Note: the PDK is modified. The flow below ran on IHP SG13G2 with a modified .lib file, in which the cells' delays, pin capacitances and power were randomly rescaled. The results are therefore not those of the original IHP SG13G2. The other PDK files (.lef, .gds, wire RC) are unchanged.

[src/rtl/hdr_ddr_bit_counter_if.sv]
// hdr_ddr_bit_counter_if
// Groups the strobes into the HDR-DDR bit sequencer and its status outputs.
//   master : drives start / bit tick / abort / last-frame flag, observes status
//   slave  : the bit counter itself
// Signals:
//   i_bcnt_start      start of a transfer (pulse)
//   i_bcnt_bit_tick   one strobe per transferred bit
//   i_bcnt_abort      HDR restart/exit, drop the transfer (pulse)
//   i_fcnt_last_frame frame counter says the data word just ended was the last
//   o_cnt_bit_count   bit index within the current word
//   o_fcnt_en         pulse after each data word
//   o_bcnt_word_type  00 idle, 01 command, 10 data, 11 CRC
//   o_bcnt_preamble   index is 0 or 1
//   o_bcnt_parity     index is 18 or 19 (command/data only)
//   o_bcnt_busy       transfer in progress
//   o_bcnt_done       pulse after the final CRC bit
interface hdr_ddr_bit_counter_if #(
  parameter int CNT_W = 6
);
  logic             i_bcnt_start;
  logic             i_bcnt_bit_tick;
  logic             i_bcnt_abort;
  logic             i_fcnt_last_frame;
  logic [CNT_W-1:0] o_cnt_bit_count;
  logic             o_fcnt_en;
  logic [1:0]       o_bcnt_word_type;
  logic             o_bcnt_preamble;
  logic             o_bcnt_parity;
  logic             o_bcnt_busy;
  logic             o_bcnt_done;

  modport master (
    output i_bcnt_start, i_bcnt_bit_tick, i_bcnt_abort, i_fcnt_last_frame,
    input  o_cnt_bit_count, o_fcnt_en, o_bcnt_word_type, o_bcnt_preamble,
           o_bcnt_parity, o_bcnt_busy, o_bcnt_done
  );

  modport slave (
    input  i_bcnt_start, i_bcnt_bit_tick, i_bcnt_abort, i_fcnt_last_frame,
    output o_cnt_bit_count, o_fcnt_en, o_bcnt_word_type, o_bcnt_preamble,
           o_bcnt_parity, o_bcnt_busy, o_bcnt_done
  );
endinterface

[src/rtl/hdr_ddr_bit_counter.sv]
// hdr_ddr_bit_counter
// Bit-position sequencer for HDR-DDR transfers: counts bit strobes inside
// each word and walks command word -> data words -> CRC word. Emits one
// o_fcnt_en pulse per data word for the frame counter and uses its
// last-frame flag to decide when the CRC word follows.
// Ports:
//   i_fcnt_clk    system clock
//   i_fcnt_rst_n  asynchronous active-low reset
//   bus           slave side of hdr_ddr_bit_counter_if (strobes in, status out)
module hdr_ddr_bit_counter #(
  parameter int WORD_BITS = 20,
  parameter int CRC_BITS  = 11,
  parameter int CNT_W     = 6
) (
  input  logic                        i_fcnt_clk,
  input  logic                        i_fcnt_rst_n,
  hdr_ddr_bit_counter_if.slave        bus
);

  // Encoding doubles as the word-type output.
  typedef enum logic [1:0] {
    ST_IDLE = 2'b00,
    ST_CMD  = 2'b01,
    ST_DATA = 2'b10,
    ST_CRC  = 2'b11
  } state_t;

  localparam logic [CNT_W-1:0] WORD_LAST  = CNT_W'(WORD_BITS - 1);
  localparam logic [CNT_W-1:0] CRC_LAST   = CNT_W'(CRC_BITS - 1);
  localparam logic [CNT_W-1:0] PARITY_LO  = CNT_W'(WORD_BITS - 2);
  localparam logic [CNT_W-1:0] PREAMB_END = CNT_W'(2);

  state_t           state_q, state_d;
  logic [CNT_W-1:0] cnt_q, cnt_d;
  logic             fcnt_en_q, fcnt_en_d;
  logic             done_q, done_d;

  always_ff @(posedge i_fcnt_clk or negedge i_fcnt_rst_n) begin
    if (!i_fcnt_rst_n) begin
      state_q   <= ST_IDLE;
      cnt_q     <= '0;
      fcnt_en_q <= 1'b0;
      done_q    <= 1'b0;
    end else begin
      state_q   <= state_d;
      cnt_q     <= cnt_d;
      fcnt_en_q <= fcnt_en_d;
      done_q    <= done_d;
    end
  end

  always_comb begin
    state_d   = state_q;
    cnt_d     = cnt_q;
    fcnt_en_d = 1'b0;
    done_d    = 1'b0;

    if (bus.i_bcnt_abort) begin
      state_d = ST_IDLE;
      cnt_d   = '0;
    end else begin
      unique case (state_q)
        ST_IDLE: begin
          // A tick coinciding with start is not counted.
          if (bus.i_bcnt_start) begin
            state_d = ST_CMD;
            cnt_d   = '0;
          end
        end
        ST_CMD: begin
          if (bus.i_bcnt_bit_tick) begin
            if (cnt_q == WORD_LAST) begin
              cnt_d   = '0;
              state_d = ST_DATA;
            end else begin
              cnt_d = cnt_q + 1'b1;
            end
          end
        end
        ST_DATA: begin
          if (bus.i_bcnt_bit_tick) begin
            if (cnt_q == WORD_LAST) begin
              cnt_d     = '0;
              fcnt_en_d = 1'b1;
              // Last-frame flag is only meaningful on the word-ending tick.
              state_d   = bus.i_fcnt_last_frame ? ST_CRC : ST_DATA;
            end else begin
              cnt_d = cnt_q + 1'b1;
            end
          end
        end
        ST_CRC: begin
          if (bus.i_bcnt_bit_tick) begin
            if (cnt_q == CRC_LAST) begin
              cnt_d   = '0;
              done_d  = 1'b1;
              state_d = ST_IDLE;
            end else begin
              cnt_d = cnt_q + 1'b1;
            end
          end
        end
        default: begin
          state_d = ST_IDLE;
          cnt_d   = '0;
        end
      endcase
    end
  end

  // Status decoded straight from flops, so they are glitch-free and follow
  // the index with no extra latency.
  assign bus.o_cnt_bit_count  = cnt_q;
  assign bus.o_fcnt_en        = fcnt_en_q;
  assign bus.o_bcnt_done      = done_q;
  assign bus.o_bcnt_word_type = state_q;
  assign bus.o_bcnt_busy      = (state_q != ST_IDLE);
  assign bus.o_bcnt_preamble  = (state_q != ST_IDLE) && (cnt_q < PREAMB_END);
  assign bus.o_bcnt_parity    = ((state_q == ST_CMD) || (state_q == ST_DATA)) &&
                                (cnt_q >= PARITY_LO);

endmodule

[src/flat_wrapper.sv]
// flat-port wrapper written by rule: the top's interface ports become plain ports
module hdr_ddr_bit_counter_flat 
#(
  parameter int WORD_BITS = 20,
  parameter int CRC_BITS  = 11,
  parameter int CNT_W     = 6
)
  (i_fcnt_clk, i_fcnt_rst_n, bus_i_bcnt_start, bus_i_bcnt_bit_tick, bus_i_bcnt_abort, bus_i_fcnt_last_frame, bus_o_cnt_bit_count, bus_o_fcnt_en, bus_o_bcnt_word_type, bus_o_bcnt_preamble, bus_o_bcnt_parity, bus_o_bcnt_busy, bus_o_bcnt_done);
  hdr_ddr_bit_counter_if #(.CNT_W(CNT_W)) bus_i ();
  input  logic i_fcnt_clk;
  input  logic i_fcnt_rst_n;
  input wire logic [$bits(bus_i.i_bcnt_start)-1:0] bus_i_bcnt_start;
  input wire logic [$bits(bus_i.i_bcnt_bit_tick)-1:0] bus_i_bcnt_bit_tick;
  input wire logic [$bits(bus_i.i_bcnt_abort)-1:0] bus_i_bcnt_abort;
  input wire logic [$bits(bus_i.i_fcnt_last_frame)-1:0] bus_i_fcnt_last_frame;
  output wire logic [$bits(bus_i.o_cnt_bit_count)-1:0] bus_o_cnt_bit_count;
  output wire logic [$bits(bus_i.o_fcnt_en)-1:0] bus_o_fcnt_en;
  output wire logic [$bits(bus_i.o_bcnt_word_type)-1:0] bus_o_bcnt_word_type;
  output wire logic [$bits(bus_i.o_bcnt_preamble)-1:0] bus_o_bcnt_preamble;
  output wire logic [$bits(bus_i.o_bcnt_parity)-1:0] bus_o_bcnt_parity;
  output wire logic [$bits(bus_i.o_bcnt_busy)-1:0] bus_o_bcnt_busy;
  output wire logic [$bits(bus_i.o_bcnt_done)-1:0] bus_o_bcnt_done;
  assign bus_i.i_bcnt_start = bus_i_bcnt_start;
  assign bus_i.i_bcnt_bit_tick = bus_i_bcnt_bit_tick;
  assign bus_i.i_bcnt_abort = bus_i_bcnt_abort;
  assign bus_i.i_fcnt_last_frame = bus_i_fcnt_last_frame;
  assign bus_o_cnt_bit_count = bus_i.o_cnt_bit_count;
  assign bus_o_fcnt_en = bus_i.o_fcnt_en;
  assign bus_o_bcnt_word_type = bus_i.o_bcnt_word_type;
  assign bus_o_bcnt_preamble = bus_i.o_bcnt_preamble;
  assign bus_o_bcnt_parity = bus_i.o_bcnt_parity;
  assign bus_o_bcnt_busy = bus_i.o_bcnt_busy;
  assign bus_o_bcnt_done = bus_i.o_bcnt_done;
  hdr_ddr_bit_counter #(.WORD_BITS(WORD_BITS), .CRC_BITS(CRC_BITS), .CNT_W(CNT_W)) u_core (.i_fcnt_clk(i_fcnt_clk), .i_fcnt_rst_n(i_fcnt_rst_n), .bus(bus_i));
endmodule
[config.mk]
export PLATFORM = ihp-sg13g2
export DESIGN_NAME = hdr_ddr_bit_counter_flat
export DESIGN_NICKNAME = d
export VERILOG_FILES = /design/src/rtl/hdr_ddr_bit_counter_if.sv /design/src/rtl/hdr_ddr_bit_counter.sv /design/src/flat_wrapper.sv
export SDC_FILE = /design/constraint.sdc
export NUM_CORES = 1
export LEC_CHECK = 0
export ABC_CLOCK_PERIOD_IN_PS = 1950
export BUFFER_PORTS_ARGS = -buffer_cell sg13g2_buf_2
export CORE_AREA = 20 20 83 86
export DETAILED_ROUTE_END_ITERATION = 7
export DIE_AREA = 0 0 103 106
export HOLD_SLACK_MARGIN = 0.05
export LIB_FILES = /design/modified/sg13g2_stdcell_typ_1p20V_25C.lib
export PLACE_DENSITY_LB_ADDON = 0.25
export SETUP_SLACK_MARGIN = 0.4
export SLEW_MARGIN = 0
export SYNTH_ARGS = -nofsm -noshare
export SYNTH_HDL_FRONTEND = slang
export SYNTH_SLANG_ARGS = --single-unit
[constraint.sdc]
create_clock -name i_fcnt_clk -period 1.95 [get_ports i_fcnt_clk]
set_input_delay 0 -clock i_fcnt_clk [delete_from_list [all_inputs] [get_ports i_fcnt_clk]]
set_output_delay 0 -clock i_fcnt_clk [all_outputs]
set_load 0.005 [all_outputs]
[ihp-sg13g2_excerpts/config.mk]
# Some lines of ihp-sg13g2/config.mk
# A value set with ?= is a default, which the design's own settings replace.
export DONT_USE_CELLS += \
sg13g2_lgcp_1 \
sg13g2_sighold \
sg13g2_slgcp_1 \
sg13g2_dfrbp_2
export IO_PLACER_V ?= Metal2
export IO_PLACER_H ?= Metal3
export MIN_ROUTING_LAYER    ?= Metal2
export MAX_ROUTING_LAYER    ?= Metal5
[ihp-sg13g2_excerpts/tech.lef]
# Some lines of ihp-sg13g2/lef/sg13g2_tech.lef
LAYER Metal1
  TYPE ROUTING ;
  DIRECTION HORIZONTAL ;
  PITCH 0.42 ;
  WIDTH 0.16 ;
END Metal1
LAYER Metal2
  TYPE ROUTING ;
  DIRECTION VERTICAL ;
  PITCH 0.48 ;
  WIDTH 0.20 ;
END Metal2
LAYER Metal3
  TYPE ROUTING ;
  DIRECTION HORIZONTAL ;
  PITCH 0.42 ;
  WIDTH 0.20 ;
END Metal3
LAYER Metal4
  TYPE ROUTING ;
  DIRECTION VERTICAL ;
  PITCH 0.48 ;
  WIDTH 0.20 ;
END Metal4
LAYER Metal5
  TYPE ROUTING ;
  DIRECTION HORIZONTAL ;
  PITCH 0.42 ;
  WIDTH 0.20 ;
END Metal5
# Some lines of ihp-sg13g2/lef/sg13g2_stdcell.lef
SITE CoreSite
  CLASS CORE ;
  SIZE 0.48 BY 3.78 ;
END CoreSite
[ihp-sg13g2_excerpts/setRC.tcl]
# Some lines of ihp-sg13g2/setRC.tcl
# Resistance in kohm and capacitance in pF, per um of wire. Final timing uses extracted values instead.
set_layer_rc -layer Metal2 -resistance 2.53519E-03 -capacitance 1.69121E-04
set_layer_rc -layer Metal3 -resistance 1.54329E-03 -capacitance 1.82832E-04
set_layer_rc -layer Metal4 -resistance 6.31424E-04 -capacitance 1.66454E-04
set_layer_rc -layer Metal5 -resistance 6.84051E-04 -capacitance 8.57431E-05
set_wire_rc -signal -resistance 2.07259E-03 -capacitance 1.73072E-04
set_wire_rc -clock -resistance 2.48603E-03 -capacitance 1.44812E-04
[ihp-sg13g2_excerpts/modified/cells.lib]
/* Modified .lib (not the original IHP SG13G2 values) */
/* An excerpt, not the whole library; the values are the modified ones that the flow read. Cells:
   for some kinds of gate, the type with the most total area after synthesis. It also covers part of
   the worst setup path after layout. Delay tables are given for some arcs of that path, cut to the
   rows and columns near its slews and loads. Of an arc's conditions, only those that set its delay
   on the path are kept. The other tables are samples, cut to their first index points. Other cells,
   attributes and tables are omitted. */
/* /design/modified/sg13g2_stdcell_typ_1p20V_25C.lib (modified) */
library (sg13g2_stdcell_typ_1p20V_25C) {
  delay_model : table_lookup;
  capacitive_load_unit (1,pf);
  leakage_power_unit : "1pW";
  time_unit : "1ns";
  voltage_unit : "1V";
  input_threshold_pct_fall : 50;
  input_threshold_pct_rise : 50;
  nom_voltage : 1.2;
  output_threshold_pct_fall : 50;
  output_threshold_pct_rise : 50;
  slew_lower_threshold_pct_fall : 20;
  slew_lower_threshold_pct_rise : 20;
  slew_upper_threshold_pct_fall : 80;
  slew_upper_threshold_pct_rise : 80;
  power_lut_template (POWER_7x7ds1) {
    variable_1 : input_transition_time;
    variable_2 : total_output_net_capacitance;
  }
  lu_table_template (TIMING_DELAY_7x7ds1) {
    variable_1 : input_net_transition;
    variable_2 : total_output_net_capacitance;
  }
  power_lut_template (passive_POWER_7x1ds1) {
    variable_1 : input_transition_time;
  }
  cell (sg13g2_a21oi_1) {
    area : 9.072;
    cell_leakage_power : 160.268;
    pin (Y) {
      direction : "output";
      function : "!((A1*A2)+B1)";
      timing () {
        related_pin : "A1";
        timing_sense : negative_unate;
        timing_type : combinational;
        cell_rise (TIMING_DELAY_7x7ds1) {
          index_1 ("0.0186, 0.0966");
          index_2 ("0.001, 0.0234");
          values ( \
            "0.0356518, 0.135814", \
            "0.0552123, 0.160483" \
          );
        }
      }
    }
    pin (A1) {
      direction : "input";
      capacitance : 0.00274267;
      rise_capacitance : 0.00271719;
      fall_capacitance : 0.00276815;
    }
    pin (A2) {
      direction : "input";
      capacitance : 0.00277504;
      rise_capacitance : 0.0028172;
      fall_capacitance : 0.00273288;
    }
    pin (B1) {
      direction : "input";
      capacitance : 0.00261924;
      rise_capacitance : 0.00268341;
      fall_capacitance : 0.00255509;
    }
  }
  cell (sg13g2_and2_1) {
    area : 9.072;
    cell_leakage_power : 194.03;
    pin (X) {
      direction : "output";
      function : "(A*B)";
      timing () {
        related_pin : "A";
        timing_sense : positive_unate;
        timing_type : combinational;
        cell_rise (TIMING_DELAY_7x7ds1) {
          index_1 ("0.0186, 0.0966, 0.174");
          index_2 ("0.001, 0.0234");
          values ( \
            "0.0450823, 0.0918558", \
            "0.0669713, 0.114407", \
            "0.0813355, 0.129333" \
          );
        }
      }
    }
    pin (A) {
      direction : "input";
      capacitance : 0.00203405;
      rise_capacitance : 0.0020355;
      fall_capacitance : 0.00203259;
    }
    pin (B) {
      direction : "input";
      capacitance : 0.0020289;
      rise_capacitance : 0.0020716;
      fall_capacitance : 0.00198619;
    }
  }
  cell (sg13g2_buf_1) {
    area : 7.2576;
    pin (X) {
      direction : "output";
      function : "A";
      timing () {
        related_pin : "A";
        timing_sense : positive_unate;
        timing_type : combinational;
        cell_fall (TIMING_DELAY_7x7ds1) {
          index_1 ("0.0186, 0.0966, 0.174");
          index_2 ("0.0234, 0.039, 0.0648");
          values ( \
            "0.0992597, 0.131352, 0.184155", \
            "0.130765, 0.162918, 0.215763", \
            "0.150387, 0.18264, 0.235626" \
          );
        }
      }
    }
    pin (A) {
      direction : "input";
      capacitance : 0.00203705;
      rise_capacitance : 0.00206346;
      fall_capacitance : 0.00201065;
    }
  }
  cell (sg13g2_buf_8) {
    area : 23.5872;
    cell_leakage_power : 1039.04;
    pin (X) {
      direction : "output";
      function : "A";
      internal_power () {
        related_pin : "A";
        rise_power (POWER_7x7ds1) {
          index_1 ("0.0186, 0.0966");
          index_2 ("0.001, 0.1872");
          values ( \
            "0.0346916, 0.0386593", \
            "0.0340083, 0.0367537" \
          );
        }
      }
    }
    pin (A) {
      direction : "input";
      capacitance : 0.0077092;
      rise_capacitance : 0.00783797;
      fall_capacitance : 0.00758045;
    }
  }
  cell (sg13g2_dfrbpq_1) {
    area : 48.9888;
    cell_leakage_power : 597.304;
    pin (Q) {
      direction : "output";
      function : "IQ";
      timing () {
        related_pin : "CLK";
        timing_sense : non_unate;
        timing_type : rising_edge;
        cell_rise (TIMING_DELAY_7x7ds1) {
          index_1 ("0.0186, 0.0966, 0.174");
          index_2 ("0.001, 0.0234, 0.039");
          values ( \
            "0.14537, 0.206047, 0.246331", \
            "0.180311, 0.241523, 0.281915", \
            "0.204183, 0.265283, 0.305664" \
          );
        }
      }
    }
    pin (CLK) {
      direction : "input";
      capacitance : 0.00301895;
      rise_capacitance : 0.00323659;
      fall_capacitance : 0.00276504;
      internal_power () {
        rise_power (passive_POWER_7x1ds1) {
          index_1 ("0.0186, 0.0966");
          values ( \
            "0.0058548, 0.00565007" \
          );
        }
      }
    }
    pin (D) {
      direction : "input";
      capacitance : 0.00154739;
      rise_capacitance : 0.00153639;
      fall_capacitance : 0.00155839;
    }
    pin (RESET_B) {
      direction : "input";
      capacitance : 0.00554446;
      rise_capacitance : 0.00555528;
      fall_capacitance : 0.00553543;
    }
    ff (IQ,IQN) {
      clear : "RESET_B'";
      clocked_on : "CLK";
      next_state : "D";
    }
  }
  cell (sg13g2_dlygate4sd3_1) {
    area : 16.3296;
    pin (X) {
      direction : "output";
      function : "A";
      timing () {
        related_pin : "A";
        timing_sense : positive_unate;
        timing_type : combinational;
        cell_fall (TIMING_DELAY_7x7ds1) {
          index_1 ("0.0186, 0.0966, 0.174");
          index_2 ("0.001, 0.0234");
          values ( \
            "0.330216, 0.402088", \
            "0.369909, 0.441759", \
            "0.403161, 0.475069" \
          );
        }
      }
    }
    pin (A) {
      direction : "input";
      capacitance : 0.00135158;
      rise_capacitance : 0.00133484;
      fall_capacitance : 0.00136831;
    }
  }
  cell (sg13g2_inv_1) {
    area : 5.4432;
    cell_leakage_power : 93.8748;
    pin (Y) {
      direction : "output";
      function : "!(A)";
      timing () {
        related_pin : "A";
        timing_sense : negative_unate;
        timing_type : combinational;
        cell_rise (TIMING_DELAY_7x7ds1) {
          index_1 ("0.0186, 0.0966");
          index_2 ("0.001, 0.0234, 0.039");
          values ( \
            "0.0119275, 0.0492402, 0.0743195", \
            "0.0231034, 0.0738798, 0.0999584" \
          );
        }
      }
    }
    pin (A) {
      direction : "input";
      capacitance : 0.00212191;
      rise_capacitance : 0.00216021;
      fall_capacitance : 0.00208363;
    }
  }
  cell (sg13g2_mux2_1) {
    area : 18.144;
    cell_leakage_power : 280.826;
    pin (X) {
      direction : "output";
      function : "(!S*A0)+(S*A1)";
      timing () {
        related_pin : "S";
        timing_sense : negative_unate;
        timing_type : combinational;
        when : "(A0 * !A1)";
        cell_rise (TIMING_DELAY_7x7ds1) {
          index_1 ("0.0186, 0.0966, 0.174");
          index_2 ("0.001, 0.0234");
          values ( \
            "0.104006, 0.166324", \
            "0.133977, 0.196388", \
            "0.152616, 0.215004" \
          );
        }
      }
    }
    pin (A0) {
      direction : "input";
      capacitance : 0.00247469;
      rise_capacitance : 0.00251248;
      fall_capacitance : 0.00243689;
    }
    pin (A1) {
      direction : "input";
      capacitance : 0.0025673;
      rise_capacitance : 0.00260494;
      fall_capacitance : 0.00252966;
    }
    pin (S) {
      direction : "input";
      capacitance : 0.00449478;
      rise_capacitance : 0.00453597;
      fall_capacitance : 0.00445359;
    }
  }
  cell (sg13g2_nand3_1) {
    area : 9.072;
    cell_leakage_power : 114.212;
    pin (Y) {
      direction : "output";
      function : "!(A*B*C)";
      timing () {
        related_pin : "A";
        timing_sense : negative_unate;
        timing_type : combinational;
        cell_rise (TIMING_DELAY_7x7ds1) {
          index_1 ("0.0186, 0.0966, 0.174");
          index_2 ("0.001, 0.0234");
          values ( \
            "0.0163959, 0.0572078", \
            "0.0315483, 0.0847155", \
            "0.0390672, 0.106575" \
          );
        }
      }
      internal_power () {
        related_pin : "C";
        rise_power (POWER_7x7ds1) {
          index_1 ("0.0186, 0.0966");
          index_2 ("0.001, 0.0234");
          values ( \
            "0.00149016, 0.00149771", \
            "0.00135564, 0.00143011" \
          );
        }
      }
    }
    pin (A) {
      direction : "input";
      capacitance : 0.00290857;
      rise_capacitance : 0.0029449;
      fall_capacitance : 0.00287224;
    }
    pin (B) {
      direction : "input";
      capacitance : 0.00303958;
      rise_capacitance : 0.00314606;
      fall_capacitance : 0.00293311;
    }
    pin (C) {
      direction : "input";
      capacitance : 0.00300896;
      rise_capacitance : 0.00313125;
      fall_capacitance : 0.00288667;
    }
  }
  cell (sg13g2_nor2_1) {
    area : 7.2576;
    cell_leakage_power : 81.265;
    pin (Y) {
      direction : "output";
      function : "!(A+B)";
    }
    pin (A) {
      direction : "input";
      capacitance : 0.00252376;
      rise_capacitance : 0.00250011;
      fall_capacitance : 0.00254742;
    }
    pin (B) {
      direction : "input";
      capacitance : 0.00242282;
      rise_capacitance : 0.002484;
      fall_capacitance : 0.00236163;
    }
  }
  cell (sg13g2_nor3_2) {
    area : 16.3296;
    pin (Y) {
      direction : "output";
      function : "!(A+B+C)";
      timing () {
        related_pin : "B";
        timing_sense : negative_unate;
        timing_type : combinational;
        cell_fall (TIMING_DELAY_7x7ds1) {
          index_1 ("0.0966, 0.174, 0.3294");
          index_2 ("0.001, 0.0468");
          values ( \
            "0.0445305, 0.105764", \
            "0.0572011, 0.135825", \
            "0.0740824, 0.181246" \
          );
        }
      }
    }
    pin (A) {
      direction : "input";
      capacitance : 0.00478054;
      rise_capacitance : 0.00472595;
      fall_capacitance : 0.00483514;
    }
    pin (B) {
      direction : "input";
      capacitance : 0.00477399;
      rise_capacitance : 0.00477262;
      fall_capacitance : 0.00477536;
    }
    pin (C) {
      direction : "input";
      capacitance : 0.00462464;
      rise_capacitance : 0.00476681;
      fall_capacitance : 0.00448245;
    }
  }
  cell (sg13g2_o21ai_1) {
    area : 9.072;
    cell_leakage_power : 151.968;
    pin (Y) {
      direction : "output";
      function : "!((A1+A2)*B1)";
      timing () {
        related_pin : "B1";
        timing_sense : negative_unate;
        timing_type : combinational;
        when : "(!A1 * A2)";
        cell_rise (TIMING_DELAY_7x7ds1) {
          index_1 ("0.0186, 0.0966");
          index_2 ("0.039, 0.0648, 0.108");
          values ( \
            "0.112429, 0.174605, 0.278578", \
            "0.14449, 0.206806, 0.310954" \
          );
        }
      }
    }
    pin (A1) {
      direction : "input";
      capacitance : 0.0028321;
      rise_capacitance : 0.00290991;
      fall_capacitance : 0.00275429;
    }
    pin (A2) {
      direction : "input";
      capacitance : 0.0028061;
      rise_capacitance : 0.00296313;
      fall_capacitance : 0.00264907;
    }
    pin (B1) {
      direction : "input";
      capacitance : 0.00269609;
      rise_capacitance : 0.00277168;
      fall_capacitance : 0.0026205;
    }
  }
  cell (sg13g2_or2_1) {
    area : 9.072;
    cell_leakage_power : 108.001;
    pin (X) {
      direction : "output";
      function : "(A+B)";
    }
    pin (A) {
      direction : "input";
      capacitance : 0.00182687;
      rise_capacitance : 0.00181988;
      fall_capacitance : 0.00183386;
    }
    pin (B) {
      direction : "input";
      capacitance : 0.00169987;
      rise_capacitance : 0.00173823;
      fall_capacitance : 0.0016615;
    }
  }
  cell (sg13g2_or4_1) {
    area : 14.5152;
    pin (X) {
      direction : "output";
      function : "(A+B+C+D)";
      timing () {
        related_pin : "B";
        timing_sense : positive_unate;
        timing_type : combinational;
        cell_fall (TIMING_DELAY_7x7ds1) {
          index_1 ("0.0186, 0.0966, 0.174");
          index_2 ("0.001, 0.0234, 0.039");
          values ( \
            "0.157753, 0.233384, 0.269261", \
            "0.18083, 0.256599, 0.292632", \
            "0.198062, 0.274361, 0.310599" \
          );
        }
      }
    }
    pin (A) {
      direction : "input";
      capacitance : 0.00191501;
      rise_capacitance : 0.00192475;
      fall_capacitance : 0.00190526;
    }
    pin (B) {
      direction : "input";
      capacitance : 0.00184789;
      rise_capacitance : 0.00187387;
      fall_capacitance : 0.00182192;
    }
    pin (C) {
      direction : "input";
      capacitance : 0.00182365;
      rise_capacitance : 0.00186137;
      fall_capacitance : 0.00178593;
    }
    pin (D) {
      direction : "input";
      capacitance : 0.00176289;
      rise_capacitance : 0.00184006;
      fall_capacitance : 0.00168573;
    }
  }
}
The following results are with the modified .lib, not the original.
# Word-level counts from Yosys, hierarchy flattened
# Index checks and enable logic that the tools add are counted.
# W data, S select, Z words.
# totals
regBits	10
word_cells	53
in_bits	6
# classes
n_lt_le_gt_ge	2
addsub	1
n_eq_ne	13
n_reduce_logical	8
n_mux	25
# op_table
cell	n
$mux W6	6
$pmux W6 S3	1
$mux W2	8
$ne A3 B3 Y1 const B	4
$mux W1	9
$ne A3 B2 Y1 const B	3
$pmux W2 S4	1
$reduce_and A7 Y1	1
$add A6 B1 Y6 const B	1
$eq A6 B4 Y1 const B	1
$eq A6 B5 Y1 const B	1
$ge A6 B5 Y1 const B	1
$lt A6 B2 Y1 const B	1
$eq A2 B2 Y1 const B	2
$ne A3 B1 Y1 const B	1
$reduce_and A3 Y1	1
$eq A2 B1 Y1 const B	1
$logic_and A1 B1 Y1	2
$logic_not A2 Y1	1
$reduce_bool A2 Y1	1
$reduce_or A2 Y1	1
$logic_or A1 B1 Y1	1

# Longest topological paths before layout
# depth
ltp_word	5
ltp_mapped	6
depth_no_buf	4

# Least setup slack after synthesis
# No wires, ideal clock.
# synth_timing
path_kind	reg-to-reg
start	reg u_core.state_q[0] (netlist: u_core.bus.o_bcnt_word_type[0])
end	reg u_core.cnt_q[5] (netlist: u_core.bus.o_cnt_bit_count[5])
path_slack_ns	1.148
n_path_buf	2
t_arrival_ns	0.690
path_stages_with_launch	7
path_cell_list	dfrbpq_1 > buf_8 > nor2_2 > o21ai_1 > buf_8 > nor3_2 > mux2_1
# synth_via
elab_chain_cells	4
# synth_rtl
item	line_no	rtl
start: declaration	hdr_ddr_bit_counter.sv:33	state_t state_q, state_d;
start signal: assignment	hdr_ddr_bit_counter.sv:45	state_q <= state_d;
$eq A2 B2 Y1 or $eq A2 B1 Y1 (tied branches)	hdr_ddr_bit_counter.sv:62	unique case (state_q)
$reduce_or A2 Y1 (no source line)	--	
$ne A3 B1 Y1 (no source line) or $pmux W6 S3 (tied branches)	--	
$reduce_and A3 Y1 (no source line) or $mux W6 (tied branches)	--	
end signal: assignment	hdr_ddr_bit_counter.sv:46	cnt_q <= cnt_d;
end: declaration	hdr_ddr_bit_counter.sv:34	logic [CNT_W-1:0] cnt_q, cnt_d;
# Parallel ways exist; a longest one is shown, timed or not.
# A chain may end at the register's enable or synchronous reset.

# Worst setup path after layout
# layout_timing
start	in bus_i_bcnt_abort
end	reg u_core.cnt_q[5] (netlist: u_core.bus.o_cnt_bit_count[5])
# layout_via
elab_chain_cells	2
# layout_rtl
item	line_no	rtl
start: declaration	flat_wrapper.sv:14	input wire logic [$bits(bus_i.i_bcnt_abort)-1:0] bus_i_bcnt_abort;
$ne A3 B3 Y1 (no source line) or $ne A3 B1 Y1 (tied branches)	--	
$reduce_and A3 Y1 (no source line)	--	
# Parallel ways exist; a longest one is shown, timed or not.

# The excerpt's cells in the synthesized netlist
# synth_cell_usage
cell_type	n	total_area_um2
dfrbpq_1	10	489.9
nand3_1	9	81.6
buf_8	3	70.8
nor2_1	7	50.8
o21ai_1	5	45.4
a21oi_1	4	36.3
and2_1	4	36.3
mux2_1	2	36.3
or2_1	4	36.3
inv_1	4	21.8
nor3_2	1	16.3
buf_1	2	14.5
or4_1	1	14.5
types not in the excerpt (12)	31	317.4
all cells	87	1268.2

# Slew, load and delay along the final worst setup path
# Loads are pin plus wire capacitance. Wire resistance can move a delay away from a plain table lookup.
# layout_launch
path_kind	input-to-reg
input_arrival_ns	0.0000
# layout_arcs
cell_type	arc	edges	wire_delay_in_ns	input_transition_ns	fanout	output_load_pF	cell_delay_ns
dlygate4sd3_1	A to X	fall to fall	0.0000	0.0000	1	0.0028	0.3265
buf_2	A to X	fall to fall	0.0000	0.0334	6	0.0206	0.0866
buf_1	A to X	fall to fall	0.0002	0.0400	7	0.0239	0.1088
or4_1	B to X	fall to fall	0.0001	0.0739	1	0.0036	0.1829
o21ai_1	B1 to Y	fall to rise	0.0000	0.0377	8	0.0409	0.1242
nor3_2	B to Y	rise to fall	0.0009	0.3037	1	0.0065	0.0836
mux2_1	S to X	fall to rise	0.0001	0.0580	1	0.0031	0.1251
# layout_capture
t_arrival_ns	1.0391
t_required_ns	1.9936
path_slack_ns	0.9545

The following results are with the modified .lib, not the original.
==> impl_metrics.json <==
{
  "status": "complete, no violations",
  "cp-start-kind": "input pin",
  "initial_utilization_pct": 33.6,
  "synth.top_cells.by_count": "dfrbpq_1 (10), nand3_1 (9), nand4_1 (7), nor2_1 (7)",
  "die_area_sq_um": 10900,
  "gp_congestion": 0.493,
  "numCtsBuffers": 3,
  "postRouteWirelength_mm": 2.64,
  "rows": 16,
  "layout.cells.non_filler": 110,
  "cp.depth": 7,
  "critical_path_arrival_ps": 1040,
  "worstSetupEndpoint": "u_core.bus.o_cnt_bit_count[5]",
  "synth.avg_cell_area_sq_um": 14.6,
  "wire_per_inst_um": 24.0,
  "clkLatencyLatePin_ps": 150,
  "syn-cell-area_sq_um": 1270,
  "yosysTopAreaCell": "dfrbpq_1",
  "dp_hpwl_mm": 2.13,
  "final.min_clock_period_ps": 996,
  "holdCritStartpoint": "bus_i_fcnt_last_frame",
  "drive_gt1_share_pct": 20.9,
  "synth_top_area_share_pct": 38.6,
  "syn_to_final_growth_pct": 14.4,
  "num_tap_cells": 0,
  "worst-r2r-cell-count": 4,
  "hold_viol_final": 0,
  "vdd_drop_max_uv": 1690,
  "cts_buffer_depth": 2,
  "drv_fanout": 0,
  "regToRegSetupSlack_ps": 1090,
  "clkSinkCount": 10,
  "fillCellCount": 258,
  "first_iter_violations": 38,
  "via_per_inst": 6.26,
  "cts_tree": "done",
  "fin_nets": 118,
  "max_freq_mhz": 1000,
  "p_leak_nw": 178,
  "critPathSlowestCell": "dlygate4sd3_1",
  "dp_cells": 104,
  "ys_types": 25,
  "synthesis.nets": 93,
  "die_x_um": 103,
  "routed-via-count": 689,
  "critPathTopFamily": "buffers and inverters",
  "hold_class": "in2reg",
  "path_clk_slew_ps": 60,
  "worstSetupStartpoint": "bus_i_bcnt_abort",
  "root_buffer": "buf_2",
  "r2r_start": "u_core.bus.o_bcnt_word_type[0]",
  "relSlewSlack_pct": 87.9,
  "synth-seq-cells": 10,
  "yosysMostFrequentCell": "dfrbpq_1",
  "r2r_end": "u_core.bus.o_cnt_bit_count[5]",
  "p_per_area_nw_per_um2": 264,
  "yosys_warnings": 1,
  "dr.pass1.iters": 4,
  "cts_resized": 0,
  "io_pins": 19,
  "htree_num_levels": 1,
  "grt_pass1_wl_mm": 4.26,
  "crit_fanout": 8,
  "grt_max_degree": 9,
  "die_y_um": 106,
  "cp.required_ps": 1990,
  "slowest_delay_ps": 330,
  "portBuffers": 18,
  "fin_crit_sh_pct": 51.1,
  "drc": 0,
  "max_slew.worst_pin.slew_ps": 304,
  "track_usage_pct": 3.55,
  "ant_nets": 0,
  "whs_path_depth": 4,
  "worst-path-buf-inv": 3,
  "syn_inst": 87,
  "rsz0062_at_grt": "false",
  "maxCapViolCount": 0,
  "path_class": "in2reg",
  "yosysSeqAreaShare_pct": 38.6,
  "diodes": 0,
  "antenna_found_initial": 0,
  "overflow": 0,
  "setup-violations-final": 0,
  "first_global_vias": 702,
  "synth.area.top_cells": "dfrbpq_1 (39%), nand3_1 (6.4%), nand4_1 (6.0%), buf_8 (5.6%), nor2_1 (4.0%)",
  "ys.flop_type": "dfrbpq_1",
  "coreArea_sq_um": 3770,
  "crit_chain": "dlygate4sd3_1 > buf_2 > buf_1 > or4_1 > o21ai_1 > nor3_2 > mux2_1",
  "setup_tns_ps": 0,
  "slew_violations": 0,
  "finalClockSkew_ps": 1.87,
  "setup.worst_path.end_class": "flip-flop"
}
==> per-layer routing <==
metal   track usage (%)  wire, um  vias to the layer above
Metal5                0         0                        -
Metal4                0        15                        0
Metal3             5.79      1240                        6
Metal2             8.87      1390                      315
Metal1                -         -                      368
==> stage by stage <==
| step | power [mW] | setup WS [ps] | utilization [%] | hold WS (ps) | area (sq um) |
|---|---|---|---|---|---|
| floorplan | 0.276 | 1150 | - | 71.8 | 1270 |
| detailed placement | 0.311 | 1100 | 36.4 | 143 | 1380 |
| global placement | 0.312 | 1100 | 36.4 | 139 | 1380 |
| CTS | 0.388 | 950 | 38.5 | 96.7 | 1450 |
| finish | 0.383 | 954 | 38.5 | 101 | 1450 |
| global route | 0.416 | 902 | 38.5 | 103 | 1450 |
==> area by class of cell <==
type                            instances  area [sq um]  share of cell area [%]
Timing Repair Buffer                   25           241                    16.6
Sequential cell                        10           490                    33.8
Clock buffer                            3          27.2                    1.88
Inverter                                4          21.8                    1.50
Multi-Input combinational cell         68           671                    46.3
==> worst register-to-register path: stages (launching register included) <==
cell,delay (ps)
dfrbpq_1,190
nor2_2,120
o21ai_1,180
nor3_2,110
mux2_1,150
==> how the worst min path moves through the flow <==
stage                                      to  slack, ps
2_1_floorplan            u_core.bus.o_fcnt_en         70
3_3_place_gp    u_core.bus.o_cnt_bit_count[0]        140
3_5_place_dp    u_core.bus.o_cnt_bit_count[0]        140
4_1_cts        u_core.bus.o_bcnt_word_type[0]        100
5_1_grt        u_core.bus.o_bcnt_word_type[0]        100
6_report       u_core.bus.o_bcnt_word_type[0]        100
==> repair_timing <==
action	in CTS	in global routing
endpoints found under the hold margin	6	0
setup buffers	0	0
hold buffers	3	0
setup endpoints to repair	0	0
==> layout by cell type, fill, tap and decap left out <==
cell           synthesis  layout
a21oi_1                4       4
a221oi_1               1       1
a22oi_1                3       3
and2_1                 4       4
and4_1                 1       1
buf_1                  2       4
buf_2                  0      21
dfrbpq_1              10      10
dlygate4sd3_1          0       3
inv_1                  4       4
mux2_1                 2       2
nand2_1                4       4
nand2b_1               1       1
nand3_1                9       9
nand3b_1               2       2
nand4_1                7       7
nor2_1                 7       7
nor2_2                 1       1
nor2b_1                5       5
nor3_1                 4       4
nor3_2                 1       1
nor4_1                 1       1
o21ai_1                5       5
or2_1                  4       4
or3_1                  1       1
or4_1                  1       1
==> registers in the layout, indices dropped and copies added (netlist names) <==
name / flops
u_core.bus.o_bcnt_done: 1
u_core.bus.o_bcnt_word_type: 2
u_core.bus.o_cnt_bit_count: 6
u_core.bus.o_fcnt_en: 1
==> where the power goes <==
part           switching (mW)  internal, mW  total, mW
logic                  0.0812        0.0551      0.136
clock network          0.0439        0.0289     0.0729
registers              0.0140         0.160      0.174
total                   0.139         0.244      0.383
==> cell families (layout without fill, tap and decap cells) <==
logic type             Yosys count  in the layout  synth area share (%)
and+or+nand+nor                 53             53                  39.9
buffers and inverters            9             32                  8.44
AOI/OAI and AO/OA               13             13                  10.1
DFF                             10             10                  38.6
muxes                            2              2                  2.86
Power figures use the tool's default switching activity.
